==> src/rtl/alu4_arbiter.sv <==
// rtl/alu4_arbiter.sv - round-robin arbiter sharing one alu4 datapath between two requesters
// Optional feature macro: ALU4_ARB_DZ_BYPASS_EN (divide-by-zero short-circuit in IDLE)

module alu4_arbiter #(
  parameter int ALU_WAIT = 1
) (
  input  logic       clk,
  input  logic       rst_n,
  input  logic       req0_valid,
  output logic       req0_ready,
  input  logic [3:0] req0_op,
  input  logic [3:0] req0_a,
  input  logic [3:0] req0_b,
  input  logic       req0_cin,
  input  logic       req0_dir,
  input  logic       req0_arith,
  input  logic       req1_valid,
  output logic       req1_ready,
  input  logic [3:0] req1_op,
  input  logic [3:0] req1_a,
  input  logic [3:0] req1_b,
  input  logic       req1_cin,
  input  logic       req1_dir,
  input  logic       req1_arith,
  output logic [3:0] alu_op,
  output logic [3:0] alu_a,
  output logic [3:0] alu_b,
  output logic       alu_cin,
  output logic       alu_dir,
  output logic       alu_arith,
  input  logic [3:0] alu_y,
  input  logic [3:0] alu_y_hi,
  input  logic       alu_cout,
  input  logic       alu_div_by_zero,
  output logic       rsp_valid,
  input  logic       rsp_ready,
  output logic       rsp_id,
  output logic [3:0] rsp_y,
  output logic [3:0] rsp_y_hi,
  output logic       rsp_cout,
  output logic       rsp_dz
);

  typedef enum logic [1:0] {
    IDLE = 2'd0,
    EXEC = 2'd1,
    RESP = 2'd2
  } state_t;

  // Counter value reached on the edge that should capture the ALU result.
  localparam logic [3:0] WAIT_LAST = 4'(ALU_WAIT - 1);

  state_t     state;
  state_t     state_next;
  logic       last_grant;
  logic       cur_id;
  logic [3:0] cnt;
  logic       any_valid;
  logic       grant;
  logic       accept;
  logic       wait_done;
  logic       dz_bypass;
  logic [3:0] sel_op;
  logic [3:0] sel_a;
  logic [3:0] sel_b;
  logic       sel_cin;
  logic       sel_dir;
  logic       sel_arith;

  // Round-robin choice: a lone requester always wins, a tie goes to the one not served last.
  always_comb begin
    any_valid = req0_valid | req1_valid;
    if (req0_valid && req1_valid) begin
      grant = ~last_grant;
    end else begin
      grant = req1_valid;
    end
  end

  assign accept     = (state == IDLE) && any_valid;
  assign req0_ready = accept && !grant;
  assign req1_ready = accept && grant;
  assign wait_done  = (cnt == WAIT_LAST);
  assign rsp_valid  = (state == RESP);

  // Operand fields of the granted requester.
  always_comb begin
    sel_op    = grant ? req1_op    : req0_op;
    sel_a     = grant ? req1_a     : req0_a;
    sel_b     = grant ? req1_b     : req0_b;
    sel_cin   = grant ? req1_cin   : req0_cin;
    sel_dir   = grant ? req1_dir   : req0_dir;
    sel_arith = grant ? req1_arith : req0_arith;
  end

`ifdef ALU4_ARB_DZ_BYPASS_EN
  assign dz_bypass = (sel_op == 4'd11) && (sel_b == 4'd0);
`else
  assign dz_bypass = 1'b0;
`endif

  // Next-state logic for the IDLE -> EXEC -> RESP cycle.
  always_comb begin
    state_next = state;
    case (state)
      IDLE: begin
        if (accept) begin
          state_next = dz_bypass ? RESP : EXEC;
        end
      end
      EXEC: begin
        if (wait_done) begin
          state_next = RESP;
        end
      end
      RESP: begin
        if (rsp_ready) begin
          state_next = IDLE;
        end
      end
      default: state_next = IDLE;
    endcase
  end

  // State register.
  always_ff @(posedge clk or negedge rst_n) begin
    if (!rst_n) begin
      state <= IDLE;
    end else begin
      state <= state_next;
    end
  end

  // Operand latch on acceptance, wait counter, and result capture.
  always_ff @(posedge clk or negedge rst_n) begin
    if (!rst_n) begin
      last_grant <= 1'b1;
      cur_id     <= 1'b0;
      cnt        <= 4'd0;
      alu_op     <= 4'd0;
      alu_a      <= 4'd0;
      alu_b      <= 4'd0;
      alu_cin    <= 1'b0;
      alu_dir    <= 1'b0;
      alu_arith  <= 1'b0;
      rsp_id     <= 1'b0;
      rsp_y      <= 4'd0;
      rsp_y_hi   <= 4'd0;
      rsp_cout   <= 1'b0;
      rsp_dz     <= 1'b0;
    end else begin
      case (state)
        IDLE: begin
          if (accept) begin
            last_grant <= grant;
            cur_id     <= grant;
            cnt        <= 4'd0;
            if (dz_bypass) begin
              rsp_id   <= grant;
              rsp_y    <= 4'd0;
              rsp_y_hi <= 4'd0;
              rsp_cout <= 1'b0;
              rsp_dz   <= 1'b1;
            end else begin
              alu_op    <= sel_op;
              alu_a     <= sel_a;
              alu_b     <= sel_b;
              alu_cin   <= sel_cin;
              alu_dir   <= sel_dir;
              alu_arith <= sel_arith;
            end
          end
        end
        EXEC: begin
          if (wait_done) begin
            rsp_id   <= cur_id;
            rsp_y    <= alu_y;
            rsp_y_hi <= alu_y_hi;
            rsp_cout <= alu_cout;
            rsp_dz   <= alu_div_by_zero;
          end else begin
            cnt <= cnt + 4'd1;
          end
        end
        default: begin
        end
      endcase
    end
  end

endmodule
==> config.mk <==
export PLATFORM = ihp-sg13g2
export DESIGN_NAME = alu4_arbiter
export DESIGN_NICKNAME = d
export VERILOG_FILES = /design/src/rtl/alu4_arbiter.sv
export SDC_FILE = /design/constraint.sdc
export NUM_CORES = 1
export LEC_CHECK = 0
export ABC_AREA = 0
export BUFFER_PORTS_ARGS = -buffer_cell sg13g2_buf_2
export CAP_MARGIN = 20
export CORE_MARGIN = 22
export CORE_UTILIZATION = 48
export CTS_CLUSTER_DIAMETER = 100
export DETAILED_ROUTE_END_ITERATION = 16
export PLACE_DENSITY = 0.79
export SLEW_MARGIN = 20
export SYNTH_ARGS = -nofsm -noshare
export SYNTH_HDL_FRONTEND = slang
export SYNTH_SLANG_ARGS = --single-unit
==> constraint.sdc <==
create_clock -name clk -period 1.05 [get_ports clk]
set_clock_uncertainty 0.05 [all_clocks]
set_input_delay 0.105 -clock clk [delete_from_list [all_inputs] [get_ports clk]]
set_output_delay 0.105 -clock clk [all_outputs]
set_load 0.02 [all_outputs]
== Word-level counts from Yosys, hierarchy flattened ==
Cells that the tools add are included.
Word-level totals
  bits in latches: 0
  memory bits (read-only): 0
  bits in writable memories: 0
  word-level logic and storage cells: 50
  memories kept: 0
  input bits: 45
  register bits after elaboration: 34
Operators by class
  multiplexer cells: 14
  reduce and logical (&&, ||, !) cells: 12
  shift operators: 0
  bitwise gates (word level): 2
  magnitude comparators: 0
  multiply operators: 0
  eq/ne operators: 6
  add/subtract/negate cells: 1
  divide/modulo/power cells: 0
Operators by type and width (count)
  $mux 4: 5
  $pmux 4 s2: 1
  $mux 2: 3
  $ne 2x2->1 const B: 3
  $pmux 2 s3: 1
  $reduce_and 3->1: 2
  $add 4x1->4 const B: 1
  $logic_and 1x1->1: 4
  $logic_not 4->1: 1
  $mux 1: 4
  $reduce_and 2->1: 2
  $eq 2x1->1 const B: 1
  $eq 2x2->1 const B: 1
  $logic_not 2->1: 1
  $ne 2x1->1 const B: 1
  $reduce_bool 2->1: 1
  $logic_not 1->1: 1
  $not 1->1: 1
  $or 1x1->1: 1

== Depth between registers and ports, before layout ==
  depth after elaboration: 4
  depth in mapped cells: 5
  gate-level depth less buffers: 4

== Least setup slack after synthesis ==
OpenSTA, ideal clock, no wires.
  path kind: reg2reg
  from: reg cnt[1]
  to: reg rsp_cout
  stages on the path, launching flop included: 6
  data arrival time: 0.741 ns
  slack: 0.140 ns
  required time: 0.881 ns
  period minus slack after synthesis: 0.910 ns
  path through: dfrbpq_1 -> nor3_2 -> nor2b_2 -> nand2b_2 -> buf_8 -> mux2_1
On the way
  longest elaborated chain between the ends: 2
Ends and longest elaborated chain
  start: declaration: line 57  | logic [3:0] cnt;
  start signal: assignment: line 182  | cnt <= cnt + 4'd1;
  $logic_not 4->1: line 83  | assign wait_done = (cnt == WAIT_LAST);
  $reduce_and 2->1 (no line)
  end signal: assignment: line 179  | rsp_cout <= alu_cout;
  end: declaration: line 40  | output logic rsp_cout,
No other way between the ends.
A chain may end at the register's enable or synchronous reset.

== Final worst setup path ==
  from: reg state[0]
  to: reg alu_op[3]
On the way
  longest elaborated chain between the ends: 3
Ends and longest elaborated chain
  start: declaration: line 53  | state_t state;
  start signal: assignment: line 130  | state <= state_next;
  $logic_not 2->1 *: line 80, 152
  $logic_and 1x1->1: line 80  | assign accept = (state == IDLE) && any_valid;
  $reduce_and 2->1 (no line) *
  end signal: assignment: line 165  | alu_op <= sel_op;
  end: declaration: line 25  | output logic [3:0] alu_op,
Every way passes the cells marked *; elsewhere a longest branch is shown, timed or not.

==> results_dict.tcl <==
set metrics [dict create \
    synthXorXnorAreaFrac_pct 1.06 \
    power.internal_uw 3820 \
    routedWlPerCell_um 27.9 \
    synth_compound_area_share_pct 14.3 \
    status "finished clean" \
    min_period_ns 1.04 \
    root_buffer "buf_4" \
    switchingPower_uw 1520 \
    critPathKind "reg -> reg" \
    tns_ns 0 \
    total_power_uw 5340 \
    synth_comb_area_leader "compound AO/OA/AOI/OAI gates" \
    worst_slew_pin_slew_ns 0.224 \
    grt_pass1_vias 1383 \
    cts_tree "built" \
    sw_frac_of_total_pct 28.5 \
    ys_seq_area_share_pct 61.0 \
    die_area_um2 14300 \
    multiInputGateArea_um2 913 \
    taps 0 \
    wirelength_metal2_mm 3.66 \
    synth_fp_nets 184 \
    max-cap-violations 0 \
    hold_path.class "in -> reg" \
    first_iter_violations 91 \
    drv_fanout 0 \
    ff_latch_area_um2 1670 \
    reg2reg_slack_ns 0.01 \
    yosys.area_share.simple_pct 10.2 \
    yosys_warnings 1 \
    timing.final.crit_share_pct 99.0 \
    grt_max_degree 9 \
    drive_above_1_share_pct 41.5 \
    antenna_found_initial 0 \
    start_util_pct 50.8 \
    clk_path_buf_depth 2 \
    core.rowCount 19 \
    power.density_nw_per_um2 1440 \
    postSynthAreaPerCell_um2 19.6 \
    whs_ns 0.0141 \
    cts.sinks 34 \
    drc 0 \
    hold_viol_final 0 \
    ys_seq_elements 34 \
    cts.htree.levels 3 \
    grt_use_total_pct 6.55 \
    reg2reg_depth 6 \
    synthCells 139 \
    fp.dieW_um 119 \
    cp_slowest_cell "dfrbpq_2" \
    max_freq_mhz 962 \
    required_ns 1.09 \
    cp.arrival_ns 1.08 \
    synthMuxAreaShare_pct 7.44 \
    portBuffers 73 \
    drtAntennaViolNets 0 \
    clk_pin_slew_worst_paths_ns 0.04 \
    die_y_um 119 \
    dp_hpwl_mm 5.45 \
    final_nets 282 \
    rsz0062_at_grt "yes" \
    slowest_delay_ns 0.20 \
    pwr-share-comb_pct 36.2 \
    diodes 0 \
    fillers 255 \
    peakVddDrop_mv 11.5 \
    gr-total-overflow 0 \
    start_kind "flip-flop" \
    clkPwrFrac_pct 11.9 \
    crit_chain "nor2_2 -> o21ai_1 -> buf_1 -> buf_1 -> a22oi_1 -> o21ai_1" \
    wl_metal3_mm 2.86 \
    first_pass_iters 4 \
    finalSetupViolCount 0 \
    io_pins 74 \
    synthDistinctLibCells 24 \
    routed_wl_mm 6.72 \
    wl_metal4_um 191 \
    vias_per_cell 5.70 \
    clk_latency_ns 0.22 \
    relSlewSlack_pct 91.1 \
    routabilityCongestion 0.582 \
    core-area_um2 5380 \
    area_growth_pct 36.1 \
    seqPwrFrac_pct 51.9 \
    cp-end-kind "flip-flop" \
    holdPathStages 3 \
    cts_buffers 9 \
    slew_viol_final 0 \
    power_leakage_uw 0.132 \
    path_max_fanout 8 \
    syn_area_um2 2730 \
    vias 1373 \
    grt_pass1_wl_mm 9.82 \
]
==> cells in the final DEF (no fill, tap or decap), drive strengths merged <==
cell type      n
buf          101
nand3          3
dlygate4sd3    1
a21o           3
nor2b          2
o21ai         10
and2           2
inv           23
nor2           1
dfrbpq        34
a21oi         11
nand2         12
a22oi         15
and3           1
mux2          11
xor2           2
nand2b         7
nor3           2
==> critical path, delay by kind of cell (launching register included) <==
kind / cells / cell delay (ns)
DFF: 1 / 0.20
and+or+nand+nor: 1 / 0.07
buffers and inverters: 2 / 0.29
AOI/OAI and AO/OA: 3 / 0.30
==> state kept, by name, summed over array words and instances, names as in the netlist <==
name,flops
cnt,4
alu_dir,1
cur_id,1
last_grant,1
alu_cin,1
state,2
alu_a,4
rsp_y_hi,4
alu_arith,1
rsp_dz,1
rsp_id,1
alu_b,4
rsp_cout,1
alu_op,4
rsp_y,4
==> power by group through the flow <==
stage	registers (uW)	clock network (uW)	logic, uW
2_1_floorplan	3010	0	875
5_1_grt	2810	706	2090
3_5_place_dp	2780	0	1840
6_report	2770	636	1930
4_1_cts	2770	651	1870
3_3_place_gp	2760	0	1760
==> routing by layer <==
metal | global-route usage, % | share of wire [%]
Metal5 | 0 | 0
Metal4 | 0 | 2.8
Metal3 | 9.56 | 43
Metal2 | 17.7 | 55
==> cell usage after synthesis <==
library cell  number  share of area (%)
buf_1              3               0.80
nor3_2             1               0.60
and2_1             2               0.66
inv_1             17                3.4
nand2b_2           3                1.6
nor3_1             1               0.33
mux2_1             9                6.0
a21oi_1           11                3.7
buf_2              1               0.33
dfrbpq_1          34                 61
a22oi_1           15                6.0
nand3_1            3                1.0
mux2_2             2                1.5
o21ai_1           10                3.3
buf_4              1               0.53
a21o_1             3                1.4
nor2b_2            1               0.47
buf_8              1               0.86
xor2_1             2                1.1
and3_1             1               0.47
nand2b_1           4                1.3
nand2_1           12                3.2
nor2b_1            1               0.33
nor2_1             1               0.27
==> final timing paths <==
check / start / endpoint
max in group asynchronous: rst_n / rsp_y_hi[2]
min in group asynchronous: rst_n / alu_a[3]
worst min-delay path: req0_a[3] / alu_a[3]
worst max-delay path: state[0] / alu_op[3]
worst max register to register: state[0] / alu_op[3]
worst min register to register: last_grant / last_grant
==> metrics by stage <==
step / cell area (um2) / std cells / util, % / worst slack [ns]
finish: 3720 / 241 / 69.1 / 0.0106
floorplan: 2730 / 139 / - / 0.140
global placement: 3460 / 224 / 64.4 / 0.0977
CTS: 3650 / 240 / 67.8 / -0.00362
global route: 3720 / 241 / 69.1 / -0.0733
detailed placement: 3460 / 224 / 64.4 / 0.0391
==> repair_timing <==
item | CTS | global route
setup buffers | 2 | 0
pin swaps | 0 | 1
endpoints found under the hold margin | 0 | 1
gates cloned | 0 | 0
hold buffers | 0 | 1
resized for setup | 4 | 9
setup endpoints to repair | 6 | 17
==> cells by family (layout without fill, tap and decap cells) <==
logic type / Yosys count / count (layout)
AND/OR/NAND/NOR: 30 / 30
AO/OA/AOI/OAI: 39 / 39
multiplexers: 11 / 11
XOR/XNOR: 2 / 2
buffers and inverters: 23 / 125
flip-flops: 34 / 34
==> final cells by class <==
cell class / count / area share [%]
repair buffers: 93 / 23.5
flip-flops and latches: 34 / 45.0
inverters: 17 / 2.54
multi-input cells: 82 / 24.6
clock buffers: 9 / 3.52
clock inverters: 6 / 0.879
No activity file was read; power rests on OpenSTA's default activity.
